This design was run with a modified .lib file in place of the original IHP SG13G2 PDK's. Gate delays, capacitances and power were changed (see the excerpt below), so these are not the results of the original IHP SG13G2. The PDK's .lef, .gds and wire RC files are unchanged.

==> config.mk <==
export PLATFORM = ihp-sg13g2
export DESIGN_NAME = traffic_phase_sched
export DESIGN_NICKNAME = d
export VERILOG_FILES = /design/src/rtl/traffic_phase_sched.sv
export SDC_FILE = /design/constraint.sdc
export NUM_CORES = 1
export LEC_CHECK = 0
export ABC_AREA = 1
export BUFFER_PORTS_ARGS = -buffer_cell sg13g2_buf_2
export CORE_MARGIN = 25
export CORE_UTILIZATION = 45
export CTS_CLUSTER_DIAMETER = 120
export DETAILED_ROUTE_END_ITERATION = 10
export LIB_FILES = /design/modified/sg13g2_stdcell_typ_1p20V_25C.lib
export PLACE_DENSITY = 0.66
export SKIP_CTS_REPAIR_TIMING = 1
export SYNTH_ARGS = -nofsm -noshare
export SYNTH_HDL_FRONTEND = slang
export SYNTH_SLANG_ARGS = --single-unit
==> constraint.sdc <==
create_clock -name clk -period 0.8 [get_ports clk]
set_input_delay 0.16 -clock clk [delete_from_list [all_inputs] [get_ports clk]]
set_output_delay 0.16 -clock clk [all_outputs]
set_load 0.02 [all_outputs]
==> src/rtl/traffic_phase_sched.sv <==
`default_nettype none
// traffic_phase_sched: tick-driven two-pole phase sequencer with actuated greens,
// pedestrian walk insertion and emergency pre-emption. Rev 1.0
module traffic_phase_sched #(
  parameter int T_GMIN = 5,
  parameter int T_YEL  = 3,
  parameter int T_AR   = 1,
  parameter int T_PED  = 6
) (
  input  logic       clk,
  input  logic       rst,
  input  logic       tick,
  input  logic       sens1,
  input  logic       sens2,
  input  logic       ped_req,
  input  logic       emerg,
  output logic [2:0] pole1,
  output logic [2:0] pole2,
  output logic       walk,
  output logic [3:0] count
);

  typedef enum logic [2:0] {
    G1  = 3'd0,
    Y1  = 3'd1,
    AR1 = 3'd2,
    PED = 3'd3,
    G2  = 3'd4,
    Y2  = 3'd5,
    AR2 = 3'd6,
    EMG = 3'd7
  } state_t;

  localparam logic [3:0] C_GMIN = 4'(T_GMIN);
  localparam logic [3:0] C_YEL  = 4'(T_YEL);
  localparam logic [3:0] C_AR   = 4'(T_AR);
  localparam logic [3:0] C_PED  = 4'(T_PED);

  state_t     state;
  state_t     nxt_state;
  logic [3:0] nxt_count;
  logic       ped_pend;
  logic       ped_from_ar1;
  logic       ped_served;
  logic       emg_pend;
  logic       nxt_from_ar1;
  logic       nxt_served;
  logic       nxt_emg_pend;
  logic       timer_done;
  logic       enter_ped;

  function automatic logic [2:0] lamp1(input state_t s);
    case (s)
      G1:      lamp1 = 3'b001;
      Y1:      lamp1 = 3'b010;
      default: lamp1 = 3'b100;
    endcase
  endfunction

  function automatic logic [2:0] lamp2(input state_t s);
    case (s)
      G2:      lamp2 = 3'b001;
      Y2:      lamp2 = 3'b010;
      default: lamp2 = 3'b100;
    endcase
  endfunction

  always_comb begin
    nxt_state    = state;
    nxt_count    = count;
    nxt_from_ar1 = ped_from_ar1;
    nxt_served   = ped_served;
    nxt_emg_pend = emg_pend;
    timer_done   = tick && (count <= 4'd1);
    case (state)
      G1, G2: begin
        if (emerg) begin
          nxt_state    = (state == G1) ? Y1 : Y2;
          nxt_count    = C_YEL;
          nxt_emg_pend = 1'b1;
        end else if (tick) begin
          if (!timer_done) begin
            nxt_count = count - 4'd1;
          end else if ((state == G1) ? (sens2 | ped_pend) : (sens1 | ped_pend)) begin
            nxt_state = (state == G1) ? Y1 : Y2;
            nxt_count = C_YEL;
          end else begin
            nxt_count = 4'd0;
          end
        end
      end
      Y1, Y2: begin
        // an emergency seen at any point of yellow diverts its end to EMG
        if (emerg) nxt_emg_pend = 1'b1;
        if (tick) begin
          if (!timer_done) begin
            nxt_count = count - 4'd1;
          end else begin
            nxt_emg_pend = 1'b0;
            if (emg_pend || emerg) begin
              nxt_state = EMG;
              nxt_count = 4'd0;
            end else begin
              nxt_state = (state == Y1) ? AR1 : AR2;
              nxt_count = C_AR;
            end
          end
        end
      end
      AR1, AR2: begin
        if (emerg) begin
          nxt_state = EMG;
          nxt_count = 4'd0;
        end else if (tick) begin
          if (!timer_done) begin
            nxt_count = count - 4'd1;
          end else if (ped_pend && !ped_served) begin
            nxt_state    = PED;
            nxt_count    = C_PED;
            nxt_from_ar1 = (state == AR1);
          end else begin
            nxt_state  = (state == AR1) ? G2 : G1;
            nxt_count  = C_GMIN;
            nxt_served = 1'b0;
          end
        end
      end
      PED: begin
        if (emerg) begin
          nxt_state = EMG;
          nxt_count = 4'd0;
        end else if (tick) begin
          if (!timer_done) begin
            nxt_count = count - 4'd1;
          end else begin
            // return through the clearance state we came from; it then hands over
            nxt_state  = ped_from_ar1 ? AR1 : AR2;
            nxt_count  = C_AR;
            nxt_served = 1'b1;
          end
        end
      end
      EMG: begin
        nxt_count = 4'd0;
        if (!emerg) begin
          nxt_state  = AR2;
          nxt_count  = C_AR;
          nxt_served = 1'b0;
        end
      end
      default: begin
        nxt_state = G1;
        nxt_count = C_GMIN;
      end
    endcase
    enter_ped = (nxt_state == PED) && (state != PED);
  end

  always_ff @(posedge clk or negedge rst) begin
    if (!rst) begin
      state        <= G1;
      count        <= C_GMIN;
      ped_pend     <= 1'b0;
      ped_from_ar1 <= 1'b0;
      ped_served   <= 1'b0;
      emg_pend     <= 1'b0;
      pole1        <= 3'b001;
      pole2        <= 3'b100;
      walk         <= 1'b0;
    end else begin
      state        <= nxt_state;
      count        <= nxt_count;
      ped_pend     <= ped_req | (ped_pend & ~enter_ped);
      ped_from_ar1 <= nxt_from_ar1;
      ped_served   <= nxt_served;
      emg_pend     <= nxt_emg_pend;
      pole1        <= lamp1(nxt_state);
      pole2        <= lamp2(nxt_state);
      walk         <= (nxt_state == PED);
    end
  end

endmodule
`default_nettype wire

==> ihp-sg13g2_excerpts/config.mk <==
# Some lines of ihp-sg13g2/config.mk
# A value set with ?= is a default, which the design's own settings replace.
export DONT_USE_CELLS += \
sg13g2_lgcp_1 \
sg13g2_sighold \
sg13g2_slgcp_1 \
sg13g2_dfrbp_2
export MIN_ROUTING_LAYER    ?= Metal2
export MAX_ROUTING_LAYER    ?= Metal5
==> ihp-sg13g2_excerpts/tech.lef <==
# Some lines of ihp-sg13g2/lef/sg13g2_tech.lef
LAYER Metal2
  TYPE ROUTING ;
  DIRECTION VERTICAL ;
  PITCH 0.48 ;
  WIDTH 0.20 ;
END Metal2
LAYER Metal3
  TYPE ROUTING ;
  DIRECTION HORIZONTAL ;
  PITCH 0.42 ;
  WIDTH 0.20 ;
END Metal3
LAYER Metal4
  TYPE ROUTING ;
  DIRECTION VERTICAL ;
  PITCH 0.48 ;
  WIDTH 0.20 ;
END Metal4
LAYER Metal5
  TYPE ROUTING ;
  DIRECTION HORIZONTAL ;
  PITCH 0.42 ;
  WIDTH 0.20 ;
END Metal5
# Some lines of ihp-sg13g2/lef/sg13g2_stdcell.lef
SITE CoreSite
  CLASS CORE ;
  SIZE 0.48 BY 3.78 ;
END CoreSite
==> ihp-sg13g2_excerpts/setRC.tcl <==
# Some lines of ihp-sg13g2/setRC.tcl
# kohm/um and pF/um, for estimates until the routed wires are extracted.
set_layer_rc -layer Metal2 -resistance 2.53519E-03 -capacitance 1.69121E-04
set_layer_rc -layer Metal3 -resistance 1.54329E-03 -capacitance 1.82832E-04
set_layer_rc -layer Metal4 -resistance 6.31424E-04 -capacitance 1.66454E-04
set_layer_rc -layer Metal5 -resistance 6.84051E-04 -capacitance 8.57431E-05
set_wire_rc -signal -resistance 2.07259E-03 -capacitance 1.73072E-04
set_wire_rc -clock -resistance 2.48603E-03 -capacitance 1.44812E-04
==> ihp-sg13g2_excerpts/modified/cells.lib <==
/* Modified .lib (not the original IHP SG13G2 values) */
/* Excerpt of the modified library that the flow read. It holds, for a selection of cell families,
   the type with the most instances after synthesis (run 1). It also covers part of the worst setup
   path after synthesis (run 1). Delay tables are given for some arcs of that path, cut to the rows
   and columns near its slews and loads. Further tables are examples, with their first few index
   points only. Everything else is left out. */
/* /design/modified/sg13g2_stdcell_typ_1p20V_25C.lib (modified) */
library (sg13g2_stdcell_typ_1p20V_25C) {
  delay_model : table_lookup;
  capacitive_load_unit (1,pf);
  leakage_power_unit : "1pW";
  time_unit : "1ns";
  voltage_unit : "1V";
  nom_voltage : 1.2;
  power_lut_template (POWER_7x7ds1) {
    variable_1 : input_transition_time;
    variable_2 : total_output_net_capacitance;
  }
  lu_table_template (TIMING_DELAY_7x7ds1) {
    variable_1 : input_net_transition;
    variable_2 : total_output_net_capacitance;
  }
  power_lut_template (passive_POWER_7x1ds1) {
    variable_1 : input_transition_time;
  }
  cell (sg13g2_a21oi_1) {
    area : 9.072;
    cell_leakage_power : 73.2653;
    pin (Y) {
      direction : "output";
      function : "!((A1*A2)+B1)";
      max_capacitance : 0.3;
      timing () {
        related_pin : "A1";
        timing_sense : negative_unate;
        timing_type : combinational;
        cell_rise (TIMING_DELAY_7x7ds1) {
          index_1 ("0.0186, 0.0966, 0.174");
          index_2 ("0.001, 0.0234");
          values ( \
            "0.0487866, 0.185851", \
            "0.0755537, 0.219608", \
            "0.0902061, 0.24799" \
          );
        }
      }
    }
    pin (A1) {
      direction : "input";
      capacitance : 0.00250155;
    }
    pin (A2) {
      direction : "input";
      capacitance : 0.00253108;
    }
    pin (B1) {
      direction : "input";
      capacitance : 0.00238898;
    }
  }
  cell (sg13g2_buf_4) {
    area : 14.5152;
    pin (X) {
      direction : "output";
      function : "A";
      max_capacitance : 1.2;
      timing () {
        related_pin : "A";
        timing_sense : positive_unate;
        timing_type : combinational;
        cell_fall (TIMING_DELAY_7x7ds1) {
          index_1 ("0.0186, 0.0966, 0.174");
          index_2 ("0.001, 0.0936");
          values ( \
            "0.0693135, 0.140577", \
            "0.110828, 0.183211", \
            "0.138223, 0.212921" \
          );
        }
      }
    }
    pin (A) {
      direction : "input";
      capacitance : 0.00262853;
    }
  }
  cell (sg13g2_buf_8) {
    area : 23.5872;
    cell_leakage_power : 387.906;
    pin (X) {
      direction : "output";
      function : "A";
      max_capacitance : 2.4;
    }
    pin (A) {
      direction : "input";
      capacitance : 0.0060817;
    }
  }
  cell (sg13g2_dfrbpq_1) {
    area : 48.9888;
    cell_leakage_power : 275.679;
    pin (Q) {
      direction : "output";
      function : "IQ";
      max_capacitance : 0.3;
      timing () {
        related_pin : "CLK";
        timing_sense : non_unate;
        timing_type : rising_edge;
        cell_rise (TIMING_DELAY_7x7ds1) {
          index_1 ("0.0186, 0.0966");
          index_2 ("0.001, 0.0234, 0.039");
          values ( \
            "0.12036, 0.170598, 0.203951", \
            "0.14929, 0.199971, 0.233413" \
          );
        }
      }
    }
    pin (CLK) {
      direction : "input";
      capacitance : 0.0026312;
      internal_power () {
        rise_power (passive_POWER_7x1ds1) {
          index_1 ("0.0186, 0.0966, 0.174");
          values ( \
            "0.00806416, 0.00778216, 0.00780144" \
          );
        }
      }
    }
    pin (D) {
      direction : "input";
      capacitance : 0.00134864;
    }
    pin (RESET_B) {
      direction : "input";
      capacitance : 0.00483233;
    }
    ff (IQ,IQN) {
      clear : "RESET_B'";
      clocked_on : "CLK";
      next_state : "D";
    }
  }
  cell (sg13g2_inv_1) {
    area : 5.4432;
    cell_leakage_power : 35.9118;
    pin (Y) {
      direction : "output";
      function : "!(A)";
      max_capacitance : 0.3;
      timing () {
        related_pin : "A";
        timing_sense : negative_unate;
        timing_type : combinational;
        cell_fall (TIMING_DELAY_7x7ds1) {
          index_1 ("0.0186, 0.0966");
          index_2 ("0.0234, 0.039, 0.0648");
          values ( \
            "0.0425674, 0.0628987, 0.0964803", \
            "0.0695315, 0.0917344, 0.126059" \
          );
        }
      }
      internal_power () {
        related_pin : "A";
        rise_power (POWER_7x7ds1) {
          index_1 ("0.0186, 0.0966, 0.174");
          index_2 ("0.001, 0.0234, 0.039");
          values ( \
            "0.00127543, 0.00164013, 0.00163511", \
            "0.00127505, 0.00143711, 0.00150151", \
            "0.00142918, 0.00139033, 0.00142923" \
          );
        }
      }
    }
    pin (A) {
      direction : "input";
      capacitance : 0.00209324;
    }
  }
  cell (sg13g2_nand2_1) {
    area : 7.2576;
    cell_leakage_power : 71.4961;
    pin (Y) {
      direction : "output";
      function : "!(A*B)";
      max_capacitance : 0.3;
    }
    pin (A) {
      direction : "input";
      capacitance : 0.00256848;
    }
    pin (B) {
      direction : "input";
      capacitance : 0.00265053;
    }
  }
  cell (sg13g2_nand2b_2) {
    area : 14.5152;
    pin (Y) {
      direction : "output";
      function : "!(!A_N*B)";
      max_capacitance : 0.6;
      timing () {
        related_pin : "A_N";
        timing_sense : positive_unate;
        timing_type : combinational;
        cell_fall (TIMING_DELAY_7x7ds1) {
          index_1 ("0.0186, 0.0966");
          index_2 ("0.001, 0.0468, 0.078");
          values ( \
            "0.0690552, 0.154351, 0.209079", \
            "0.100357, 0.185837, 0.240636" \
          );
        }
      }
    }
    pin (A_N) {
      direction : "input";
      capacitance : 0.00195772;
    }
    pin (B) {
      direction : "input";
      capacitance : 0.00499794;
    }
  }
  cell (sg13g2_nor2_1) {
    area : 7.2576;
    cell_leakage_power : 48.9249;
    pin (Y) {
      direction : "output";
      function : "!(A+B)";
      max_capacitance : 0.3;
      timing () {
        related_pin : "B";
        timing_sense : negative_unate;
        timing_type : combinational;
        cell_rise (TIMING_DELAY_7x7ds1) {
          index_1 ("0.0186, 0.0966");
          index_2 ("0.001, 0.0234");
          values ( \
            "0.0237473, 0.112482", \
            "0.0390733, 0.136136" \
          );
        }
      }
      internal_power () {
        related_pin : "B";
        rise_power (POWER_7x7ds1) {
          index_1 ("0.0186, 0.0966, 0.174");
          index_2 ("0.001, 0.0234");
          values ( \
            "0.00150292, 0.00178403", \
            "0.00144679, 0.0016136", \
            "0.00155047, 0.00159872" \
          );
        }
      }
    }
    pin (A) {
      direction : "input";
      capacitance : 0.00264539;
    }
    pin (B) {
      direction : "input";
      capacitance : 0.00253958;
    }
  }
  cell (sg13g2_o21ai_1) {
    area : 9.072;
    cell_leakage_power : 72.1848;
    pin (Y) {
      direction : "output";
      function : "!((A1+A2)*B1)";
      max_capacitance : 0.3;
      timing () {
        related_pin : "A1";
        timing_sense : negative_unate;
        timing_type : combinational;
        cell_rise (TIMING_DELAY_7x7ds1) {
          index_1 ("0.0186, 0.0966");
          index_2 ("0.001, 0.0234, 0.039");
          values ( \
            "0.0501311, 0.16772, 0.248238", \
            "0.0715112, 0.192024, 0.272754" \
          );
        }
      }
    }
    pin (A1) {
      direction : "input";
      capacitance : 0.00313554;
    }
    pin (A2) {
      direction : "input";
      capacitance : 0.00310676;
    }
    pin (B1) {
      direction : "input";
      capacitance : 0.00298496;
    }
  }
  cell (sg13g2_xnor2_1) {
    area : 14.5152;
    cell_leakage_power : 146.075;
    pin (Y) {
      direction : "output";
      function : "!(A^B)";
      max_capacitance : 0.3;
      timing () {
        related_pin : "A";
        timing_sense : non_unate;
        timing_type : combinational;
        cell_rise (TIMING_DELAY_7x7ds1) {
          index_1 ("0.0186, 0.0966");
          index_2 ("0.001, 0.0234");
          values ( \
            "0.0495005, 0.169638", \
            "0.0745634, 0.198911" \
          );
        }
      }
    }
    pin (A) {
      direction : "input";
      capacitance : 0.00550935;
    }
    pin (B) {
      direction : "input";
      capacitance : 0.00498654;
    }
  }
}
The following results are with the modified .lib, not the original.
Cells and area after synthesis (run 1), for the excerpt's cell types --
Instances and area:
- nor2_1 | count 39, area 283.0 um2
- inv_1 | count 29, area 157.9 um2
- dfrbpq_1 | count 18, area 881.8 um2
- nand2_1 | count 15, area 108.9 um2
- a21oi_1 | count 8, area 72.6 um2
- o21ai_1 | count 3, area 27.2 um2
- nand2b_2 | count 2, area 29.0 um2
- buf_8 | count 1, area 23.6 um2
- buf_4 | count 1, area 14.5 um2
- xnor2_1 | count 1, area 14.5 um2
- types not in the excerpt (13) | count 36, area 352.0 um2
- total | count 153, area 1965.0 um2

Worst setup path after synthesis (run 1), arc by arc --
Ideal clock, no wire load.
Start of the path: path kind reg2reg, launch clock arrival 0.0000 ns
Arc by arc:
- dfrbpq_1 | arc CLK to Q, edge in and out rise to rise, input slew 0.0000 ns, fanout 4, load capacitance 0.0126 pF, cell delay 0.1394 ns
- inv_1 | arc A to Y, edge in and out rise to fall, input slew 0.0474 ns, fanout 3, load capacitance 0.0254 pF, cell delay 0.0552 ns
- nor2_1 | arc B to Y, edge in and out fall to rise, input slew 0.0507 ns, fanout 2, load capacitance 0.0052 pF, cell delay 0.0473 ns
- nand3_1 | arc A to Y, edge in and out rise to fall, input slew 0.0454 ns, fanout 1, load capacitance 0.0025 pF, cell delay 0.0510 ns
- buf_4 | arc A to X, edge in and out fall to fall, input slew 0.0415 ns, fanout 8, load capacitance 0.0201 pF, cell delay 0.0963 ns
- nor2_1 | arc B to Y, edge in and out fall to rise, input slew 0.0344 ns, fanout 1, load capacitance 0.0026 pF, cell delay 0.0333 ns
- nor2_1 | arc B to Y, edge in and out rise to fall, input slew 0.0291 ns, fanout 1, load capacitance 0.0026 pF, cell delay 0.0193 ns
- nor3_1 | arc B to Y, edge in and out fall to rise, input slew 0.0130 ns, fanout 1, load capacitance 0.0051 pF, cell delay 0.0708 ns
- nand2b_2 | arc B to Y, edge in and out rise to fall, input slew 0.0688 ns, fanout 5, load capacitance 0.0132 pF, cell delay 0.0587 ns
- nand2b_2 | arc A_N to Y, edge in and out fall to fall, input slew 0.0488 ns, fanout 1, load capacitance 0.0014 pF, cell delay 0.0818 ns
At the end point: arrival 0.6531 ns, data required time 0.7092 ns, slack 0.0560 ns

The following results are with the modified .lib, not the original.
==> reports/summary.txt, run 1 <==
status: finished, violations left
failing checks: setup timing
switch share: 35.5%
post-route ant nets: 0
fin nets: 202
cell mode on critical path: nand2_1
worst-case reg-to-reg path depth: 12
Hold Slack: 0.0940 ns
CP Launch Type: register
GRT overflow: 0
commonest non-fill, non-tap cells in the layout: nor2_1, inv_1, buf_2, dfrbpq_1, nand2_1
sequential share of power: 37.6%
origin of the critical flop-to-flop path: count[2]$_DFFE_PN1P_
Synth Register Bits: 18
TritonCTS Sinks: 18
CP Class: register to register
slowest stage cell, crit path: dfrbpq_2
pin count of the biggest net entering global routing: 9
Hold Violations, Final: 0
fin worst setup slack: -0.0606 ns
hold path endpoint: ped_pend$_DFF_PN0_
Final min period: 0.861 ns
crit-path cells: buf_8 -> nand2_2 -> nor3_2 -> buf_1 -> buf_8 -> nor2b_2 -> nor2_2 -> nor2_1 -> nand2_1 -> nand2_1 -> nand2_1 -> nand2_1
Setup TNS: -0.228 ns
Placed Instances: 183
Routability Congestion: 0.461
Die Y: 116 um
die footprint: 13500 sq um
CP max FO: 5
Core ar.: 4190 sq um
grt Metal4 use: 0%
drt drc: 0
Max-cap violations: 0
worst hold path type: input pin to register
Post-Syn Area: 1960 sq um
first-pass GRT wire length: 6160 um
Worst Skew: 0.0143 ns
Clock Path Buffers: 2
setup violators final: 9
WL per Instance: 19.5 um
CTS tree: built
Clk network pwr share: 13.6%
GR Layer Usage Metal3: 5.49%
area grow syn2layout: 23.1%
number of global-route vias before repair: 1061
post-synth top area share: 44.9%
Worst IR Drop VDD: 11800 uV
Port Buf Inserts: 17
Seq/Total Area, Yosys: 44.9%
RSZ-0062 raised after global routing: yes
Ant. Diodes: 0
crit end category: register
Final Slew Violations: 0
root buffer cell: buf_2
Least-Margin Pin Slew: 0.237 ns
tap cells: 0
row count: 17
CP arrival: 0.98 ns
drt pass-1 iters: 4
Via Count: 1051
power share of the combinational group: 48.8%
r2r setup slk: -0.06 ns
largest cells by area after synthesis: dfrbpq_1, nor2_1, inv_1
average size of a mapped cell: 12.8 sq um
Hold Crit Depth: 3
NetSw: 1.19 mW
total chip power: 3.34 mW
pre-CTS setup slack: -0.0554 ns
max frequency: 1160 MHz
Routed WL: 3800 um
worst path required time: 0.92 ns
initial core utilization: 46.8%
Layout Cells excl Fill: 195
area leader, netlist: dfrbpq_1
I/O pin count: 18
leading cell type in the layout, fill and taps excluded: nor2_1
Worst path max stage delay: 0.16 ns
Pint: 2.15 mW
Post-Synthesis Net Count: 160
Synth cell types: 23
power per cell area: 1380 nW/um^2
warnings from Yosys: 1
DR iter-0 viols: 79
Gate Count Post-Synth: 153
Final period util: 108%
hold wc startpoint: ped_req
routed vias/inst: 5.39
GR Util Metal2: 11.2%
die width: 116 um
Lkg Pwr: 74.9 nW
Num CTS Buffers: 5
FF-to-FF End: count[0]$_DFFE_PN1P_
max-fanout violation count: 0
initial antenna violation count: 0
Slew HR: 90.5%
share of cells above drive strength 1: 27.7%
later-pin clock latency in the skew report: 0.20 ns
CTS HTree Levels: 2
Most Crowded Layer GR: Metal2
GR Util All Layers: 4.00%
DP HPWL: 2930 um
clk slew on worst S/H paths: 0.06 ns
[worst max-delay path by stage]
| stage | startpoint | endpoint | slack, ns |
|---|---|---|---|
| after global routing | count[2]$_DFFE_PN1P_ | count[0]$_DFFE_PN1P_ | -0.11 |
| after floorplan | count[2]$_DFFE_PN1P_ | pole1[0]$_DFF_PN1_ | 0.06 |
| after detailed placement | tick | pole1[0]$_DFF_PN1_ | -0.06 |
| after CTS | count[2]$_DFFE_PN1P_ | state[0]$_DFF_PN0_ | -0.04 |
| final | count[2]$_DFFE_PN1P_ | count[0]$_DFFE_PN1P_ | -0.06 |
| after global placement | tick | pole1[0]$_DFF_PN1_ | -0.04 |
[routing by layer]
| metal | up-vias | share of wire [%] | wire [um] |
|---|---|---|---|
| Metal5 | - | 0 | 0 |
| Metal4 | 0 | 3.7 | 141 |
| Metal3 | 23 | 38 | 1440 |
| Metal2 | 468 | 58 | 2220 |
| Metal1 | 560 | - | - |
[logic make-up after synthesis]
| family | after synthesis | synth area share (%) |
|---|---|---|
| XOR/XNOR | 1 | 0.739 |
| buffers and inverters | 34 | 11.2 |
| flip-flops | 18 | 44.9 |
| AO/OA/AOI/OAI | 12 | 5.63 |
| AND/OR/NAND/NOR | 88 | 37.6 |
[critical path: cells and delay by family (launching register included)]
kind                   cells  cell delay [ns]
AND/OR/NAND/NOR            9             0.36
flip-flops                 1             0.16
buffers and inverters      3             0.28
[final cells by class]
type | instances | area [sq um]
repair buffers | 39 | 394
fillers | 250 | 1780
clock buffers | 7 | 74.4
multi-input cells | 101 | 900
flip-flops and latches | 18 | 885
inverters | 30 | 165
[cells in the mapped netlist]
cell,number
a21oi_1,8
a22oi_1,1
buf_1,1
buf_2,1
buf_4,1
buf_8,1
dfrbpq_1,18
inv_1,29
inv_2,1
nand2_1,15
nand2_2,3
nand2b_1,1
nand2b_2,2
nand3_1,4
nand3b_1,1
nor2_1,39
nor2_2,2
nor2b_1,7
nor2b_2,2
nor3_1,11
nor3_2,1
o21ai_1,3
xnor2_1,1
[through the flow]
stage,util (%),instance area (sq um)
global route,57.7,2420
CTS,54.2,2270
finish,57.7,2420
global placement,52.4,2200
detailed placement,52.4,2200
floorplan,-,1970
[state kept, by name, summed over array words and instances (netlist names), 3 cells and up]
name and cells:
count 4, pole2 3, state 3, pole1 3
[power by group through the flow]
stage          clock network (mW)  logic (mW)  registers, mW
6_report                    0.453        1.63           1.26
5_1_grt                     0.503        1.82           1.28
4_1_cts                     0.458        1.38           1.24
3_5_place_dp                    0        1.37           1.26
3_3_place_gp                    0        1.34           1.26
2_1_floorplan                   0       0.906           1.26
(Power assumes the default switching activity.)
==> run 2: changes to the inputs <==
- ABC_AREA: 1 -> default
- PLACE_DENSITY: 0.66 -> 0.67
- SLEW_MARGIN: default -> 30
The following results are with the modified .lib, not the original.
==> run 2 against run 1 <==
Effect of this change:
- critical path depth shrank 6
- die area shrank 4.3%
- total power shrank 3.3%
- routed wire length grew 2.1%
- largest cell class is now sequential cells
- combinational power shrank 10%
- critical path type unchanged
- the run still ends with setup timing unresolved
==> reports/summary.txt, run 2 <==
Die Y: 114 um (was 116 um)
area grow syn2layout: 29.3% (was 23.1%)
Post-Syn Area: 1820 sq um (was 1960 sq um)
failing checks: setup timing (unchanged)
Num CTS Buffers: 5 (unchanged)
NetSw: 1.11 mW (was 1.19 mW)
pre-CTS setup slack: -0.206 ns (was -0.0554 ns)
CTS tree: built (unchanged)
root buffer cell: buf_2 (unchanged)
routed vias/inst: 5.78 (was 5.39)
die width: 114 um (was 116 um)
Synth Flop Type: dfrbpq_1 (unchanged)
warnings from Yosys: 1 (unchanged)
Least-Margin Pin Slew: 0.162 ns (was 0.237 ns)
CTS HTree Levels: 2 (unchanged)
grt Metal4 use: 0.188% (was 0%)
Worst path max stage delay: 0.17 ns (was 0.16 ns)
Hold Slack: 0.0972 ns (was 0.0940 ns)
CP Launch Type: register (unchanged)
leading cell type in the layout, fill and taps excluded: buf_2 (was nor2_1)
worst hold path type: input pin to register (unchanged)
post-route ant nets: 0 (unchanged)
DP HPWL: 3040 um (was 2930 um)
GR Util All Layers: 4.33% (was 4.00%)
later-pin clock latency in the skew report: 0.21 ns (was 0.20 ns)
Synth cell types: 25 (was 23)
area leader, netlist: dfrbpq_1 (unchanged)
Lkg Pwr: 61.7 nW (was 74.9 nW)
total chip power: 3.23 mW (was 3.34 mW)
Hold Violations, Final: 0 (unchanged)
max-fanout violation count: 0 (unchanged)
DR iter-0 viols: 91 (was 79)
initial core utilization: 47.8% (was 46.8%)
share of cells above drive strength 1: 27.4% (was 27.7%)
RSZ-0062 raised after global routing: yes (unchanged)
first-pass GRT wire length: 6060 um (was 6160 um)
cell mode on critical path: nand3b_1 (was nand2_1)
CP arrival: 1.07 ns (was 0.98 ns)
worst path required time: 0.91 ns (was 0.92 ns)
Worst Skew: 0.0217 ns (was 0.0143 ns)
most frequent cell after synthesis: dfrbpq_1 (was nor2_1)
Core ar.: 3800 sq um (was 4190 sq um)
crit path launch: count[3]$_DFFE_PN0P_ (was count[2]$_DFFE_PN1P_)
FF-to-FF End: pole1[1]$_DFF_PN0_ (was count[0]$_DFFE_PN1P_)
row count: 16 (was 17)
Pint: 2.12 mW (was 2.15 mW)
Seq/Total Area, Yosys: 48.6% (was 44.9%)
tap cells: 0 (unchanged)
Clock Path Buffers: 2 (unchanged)
post-synth top area share: 48.6% (was 44.9%)
Routed WL: 3880 um (was 3800 um)
crit end category: register (unchanged)
fin worst setup slack: -0.166 ns (was -0.0606 ns)
max frequency: 1040 MHz (was 1160 MHz)
drt drc: 0 (unchanged)
GR Layer Usage Metal3: 6.59% (was 5.49%)
clk slew on worst S/H paths: 0.08 ns (was 0.06 ns)
CP max FO: 8 (was 5)
Crit path buffers/inverters: 1 (was 3)
Worst IR Drop VDD: 8050 uV (was 11800 uV)
power share of the combinational group: 45.3% (was 48.8%)
slowest stage cell, crit path: nand3b_1 (was dfrbpq_2)
GR Util Metal2: 11.1% (was 11.2%)
Stages on worst setup path: 6 (was 12)
number of global-route vias before repair: 1018 (was 1061)
commonest cells in the synthesized netlist: dfrbpq_1, o21ai_1, inv_1, nor2_1, a21oi_1 (was nor2_1, inv_1, dfrbpq_1, nand2_1, nor3_1)
Post-Synthesis Net Count: 125 (was 160)
pin count of the biggest net entering global routing: 9 (unchanged)
die footprint: 12900 sq um (was 13500 sq um)
number of flip-flops in the largest register: 4 (unchanged)
Synth Register Bits: 18 (unchanged)
Most Crowded Layer GR: Metal2 (unchanged)
crit-path cells: nand3b_1 -> nand3b_1 -> a21oi_1 -> a22oi_1 -> buf_2 -> nor2b_1 (was buf_8 -> nand2_2 -> nor3_2 -> buf_1 -> buf_8 -> nor2b_2 -> nor2_2 -> nor2_1 -> nand2_1 -> nand2_1 -> nand2_1 -> nand2_1)
Gate Count Post-Synth: 118 (was 153)
Port Buf Inserts: 17 (unchanged)
commonest non-fill, non-tap cells in the layout: buf_2, buf_1, dfrbpq_1, o21ai_1, nor2_1 (was nor2_1, inv_1, buf_2, dfrbpq_1, nand2_1)
CP delay by family, top: simple AND/OR/NAND/NOR gates (unchanged)
worst-case reg-to-reg path depth: 6 (was 12)
power per cell area: 1380 nW/um^2 (about the same)
status: finished, violations left (unchanged)
Slew HR: 93.6% (was 90.5%)
switch share: 34.3% (was 35.5%)
Fillers: 213 (was 250)
Final min period: 0.966 ns (was 0.861 ns)
fin nets: 185 (was 202)
Final Slew Violations: 0 (unchanged)
Largest Register: count (unchanged)
Final period util: 121% (was 108%)
largest cells by area after synthesis: dfrbpq_1, o21ai_1, a21oi_1 (was dfrbpq_1, nor2_1, inv_1)
Clk network pwr share: 14.8% (was 13.6%)
Critical Path Sink: pole1[1]$_DFF_PN0_ (was count[0]$_DFFE_PN1P_)
drt pass-1 iters: 4 (unchanged)
initial antenna violation count: 0 (unchanged)
sequential share of power: 40.0% (was 37.6%)
TritonCTS Sinks: 18 (unchanged)
Max-cap violations: 0 (unchanged)
I/O pin count: 18 (unchanged)
Ant. Diodes: 0 (unchanged)
Setup TNS: -1.74 ns (was -0.228 ns)
Routability Congestion: 0.484 (was 0.461)
average size of a mapped cell: 15.4 sq um (was 12.8 sq um)
GRT overflow: 0 (unchanged)
CP Class: register to register (unchanged)
r2r setup slk: -0.17 ns (was -0.06 ns)
setup violators final: 15 (was 9)
Via Count: 1035 (was 1051)
WL per Instance: 21.7 um (was 19.5 um)
origin of the critical flop-to-flop path: count[3]$_DFFE_PN0P_ (was count[2]$_DFFE_PN1P_)
run 2: worst min-delay path by stage:
stage | start | depth (start not counted) | to
finish | ped_req | 2 | ped_pend$_DFF_PN0_
global placement | ped_from_ar1$_DFFE_PN0P_ | 1 | ped_from_ar1$_DFFE_PN0P_
CTS | ped_req | 2 | ped_pend$_DFF_PN0_
floorplan | count[2]$_DFFE_PN1P_ | 2 | count[2]$_DFFE_PN1P_
detailed placement | ped_from_ar1$_DFFE_PN0P_ | 1 | ped_from_ar1$_DFFE_PN0P_
global route | ped_req | 2 | ped_pend$_DFF_PN0_
run 2: worst reg2reg max path, delay by kind of cell, from the launching register on:
| family | cells | stage delay (ns) |
|---|---|---|
| flip-flops | 1 | 0.16 |
| AND/OR/NAND/NOR | 3 | 0.35 |
| AO/OA/AOI/OAI | 2 | 0.23 |
| buffers and inverters | 1 | 0.13 |
run 2: metrics by stage:
stage	cell area [sq um]	cells	util, %
4_1_cts	2260	177	59.5
3_5_place_dp	2180	169	57.3
5_1_grt	2350	179	61.7
3_3_place_gp	2180	169	57.3
6_report	2350	179	61.7
2_1_floorplan	1820	118	-
run 2: logic make-up (layout without fill, tap and decap cells):
logic type | count (synthesis) | count (layout) | synth area share, %
multiplexers | 1 | 1 | 0.999
flip-flops | 18 | 18 | 48.6
AO/OA/AOI/OAI | 33 | 33 | 18.3
buffers and inverters | 18 | 79 | 8.69
AND/OR/NAND/NOR | 48 | 48 | 23.5
run 2: layout make-up:
class                   instances  area (sq um)  area share, %
multi-input cells              82           820           34.9
repair buffers                 58           486           20.7
inverters                      13          74.4           3.17
flip-flops and latches         18           885           37.7
clock buffers                   8          81.6           3.48
run 2: power groups by stage:
stage	combinational (mW)	sequential (mW)	clock, mW
after global placement	1.29	1.29	0
after floorplan	0.829	1.27	0
after detailed placement	1.32	1.30	0
final	1.46	1.29	0.478
after global routing	1.63	1.32	0.517
after CTS	1.33	1.28	0.483
run 2: layer usage:
layer | up-vias | wire (um)
Metal1 | 536 | -
Metal2 | 447 | 2050
Metal3 | 52 | 1630
Metal4 | 0 | 206
Metal5 | - | 0
==> run 3: changes to the inputs <==
- CORE_AREA: default -> 25 25 88 91
- CORE_MARGIN: 25 -> default
- CORE_UTILIZATION: 45 -> default
- DIE_AREA: default -> 0 0 113 116
- PLACE_DENSITY: 0.67 -> 0.69
The following results are with the modified .lib, not the original.
==> run 3 against run 2 <==
Effect of this change:
- the run still ends with setup timing unresolved
- first-iteration DRC count rose by 43%
- total power fell by 0.71%
- routed wire length fell by 1.1%
- critical path depth did not move
- setup slack got worse by 0.031 ns
- highest routed layer is now Metal5
==> reports/summary.txt, run 3 (synthesis gave the netlist of run 2 again) <==
Num CTS Buffers: 5 (unchanged)
Largest Register: count (unchanged)
fin nets: 189 (was 185)
routed vias/inst: 5.74 (was 5.78)
status: finished, violations left (unchanged)
failing checks: setup timing (unchanged)
die width: 113 um (was 114 um)
Final period util: 125% (was 121%)
CP max FO: 5 (was 8)
max-fanout violation count: 0 (unchanged)
CTS HTree Levels: 2 (unchanged)
Worst Skew: 0.00788 ns (was 0.0217 ns)
Core ar.: 4010 sq um (was 3800 sq um)
CTS tree: built (unchanged)
initial antenna violation count: 0 (unchanged)
I/O pin count: 18 (unchanged)
first-pass GRT wire length: 6160 um (was 6060 um)
initial core utilization: 45.3% (was 47.8%)
Hold Violations, Final: 0 (unchanged)
DP HPWL: 2950 um (was 3040 um)
area grow syn2layout: 30.4% (was 29.3%)
leading cell type in the layout, fill and taps excluded: buf_1 (was buf_2)
clk slew on worst S/H paths: 0.07 ns (was 0.08 ns)
CP Launch Type: register (unchanged)
Slew HR: 93.3% (was 93.6%)
tap cells: 0 (unchanged)
Lkg Pwr: 70.4 nW (was 61.7 nW)
commonest non-fill, non-tap cells in the layout: buf_1, buf_2, o21ai_1, dfrbpq_1, nor2_1 (was buf_2, buf_1, dfrbpq_1, o21ai_1, nor2_1)
Hold Slack: 0.112 ns (was 0.0972 ns)
share of cells above drive strength 1: 25.3% (was 27.4%)
Final min period: 0.997 ns (was 0.966 ns)
Max-cap violations: 0 (unchanged)
Seq. cell area: 889 sq um (was 885 sq um)
Layout Cells excl Fill: 182 (was 179)
Die Y: 116 um (was 114 um)
CP arrival: 1.11 ns (was 1.07 ns)
Routed WL: 3840 um (was 3880 um)
drt drc: 0 (unchanged)
worst path required time: 0.91 ns (about the same)
GRT overflow: 0 (unchanged)
Routability Congestion: 0.489 (was 0.484)
Least-Margin Pin Slew: 0.167 ns (was 0.162 ns)
Fillers: 226 (was 213)
number of global-route vias before repair: 1014 (was 1018)
RSZ-0062 raised after global routing: yes (unchanged)
WL per Instance: 21.1 um (was 21.7 um)
TritonCTS Sinks: 18 (unchanged)
Port Buf Inserts: 17 (unchanged)
number of flip-flops in the largest register: 4 (unchanged)
worst hold path type: input pin to register (unchanged)
Final Slew Violations: 0 (unchanged)
Clock Path Buffers: 2 (unchanged)
die footprint: 13100 sq um (was 12900 sq um)
fin worst setup slack: -0.197 ns (was -0.166 ns)
pin count of the biggest net entering global routing: 9 (unchanged)
drt pass-1 iters: 4 (unchanged)
power per cell area: 1350 nW/um^2 (was 1380 nW/um^2)
later-pin clock latency in the skew report: 0.21 ns (about the same)
Multi-input gate area: 806 sq um (was 820 sq um)
crit end category: register (unchanged)
Ant. Diodes: 0 (unchanged)
total chip power: 3.21 mW (was 3.23 mW)
post-route ant nets: 0 (unchanged)
Setup TNS: -2.01 ns (was -1.74 ns)
setup violators final: 16 (was 15)
GR Util All Layers: 4.30% (was 4.33%)
Worst IR Drop VDD: 8040 uV (was 8050 uV)
CP Class: register to register (unchanged)
Placed Instances: 170 (was 169)
max frequency: 1000 MHz (was 1040 MHz)
DR iter-0 viols: 130 (was 91)
row count: 17 (was 16)
Via Count: 1044 (was 1035)
root buffer cell: buf_2 (unchanged)
## run 3: changes by cell type in the layout (fill, tap and decap cells not counted), sizes merged
| cell | before | now |
|---|---|---|
| buf | 66 | 69 |
## run 3: area by class of cell
type	count	share of cell area, %
inverters	13	3.14
clock buffers	7	3.14
multi-input cells	82	34.0
flip-flops and latches	18	37.5
repair buffers	62	22.1
## run 3: critical path: stages (launching register included)
cell and delay (ns):
dfrbpq_2 0.15, nand3b_1 0.15, buf_1 0.13, or4_1 0.16, a21oi_2 0.09, buf_2 0.12, and3_1 0.11
## run 3: path summary, 6_finish.rpt
| path | cells past startpoint | start | endpoint | slack [ns] |
|---|---|---|---|---|
| hold / removal | 2 | ped_req | ped_pend$_DFF_PN0_ | 0.11 |
| min in group asynchronous | 1 | rst | state[0]$_DFF_PN0_ | 0.17 |
| setup reg to reg | 6 | count[3]$_DFFE_PN0P_ | pole2[0]$_DFF_PN0_ | -0.20 |
| setup / recovery | 6 | count[3]$_DFFE_PN0P_ | pole2[0]$_DFF_PN0_ | -0.20 |
| hold reg to reg | 1 | ped_from_ar1$_DFFE_PN0P_ | ped_from_ar1$_DFFE_PN0P_ | 0.27 |
| max in group asynchronous | 2 | rst | pole2[2]$_DFF_PN1_ | 0.42 |
## run 3: routing by layer
metal	up-vias	global-route usage, %	wire length (um)
Metal5	-	0	5
Metal4	2	0.141	263
Metal3	44	5.63	1400
Metal2	457	12.1	2170
Metal1	541	-	-
## run 3: report_power, final
part           switching (mW)  internal, mW
logic                   0.765         0.702
clock network           0.194         0.262
registers               0.139          1.14
total                    1.10          2.11
## run 3: through the flow
| stage | cell area, sq um | util [%] | setup WS, ns |
|---|---|---|---|
| after global routing | 2370 | 59.0 | -0.273 |
| after CTS | 2260 | 56.4 | -0.202 |
| after global placement | 2190 | 54.5 | -0.178 |
| final | 2370 | 59.0 | -0.197 |
| after floorplan | 1820 | - | -0.0612 |
| after detailed placement | 2190 | 54.5 | -0.208 |
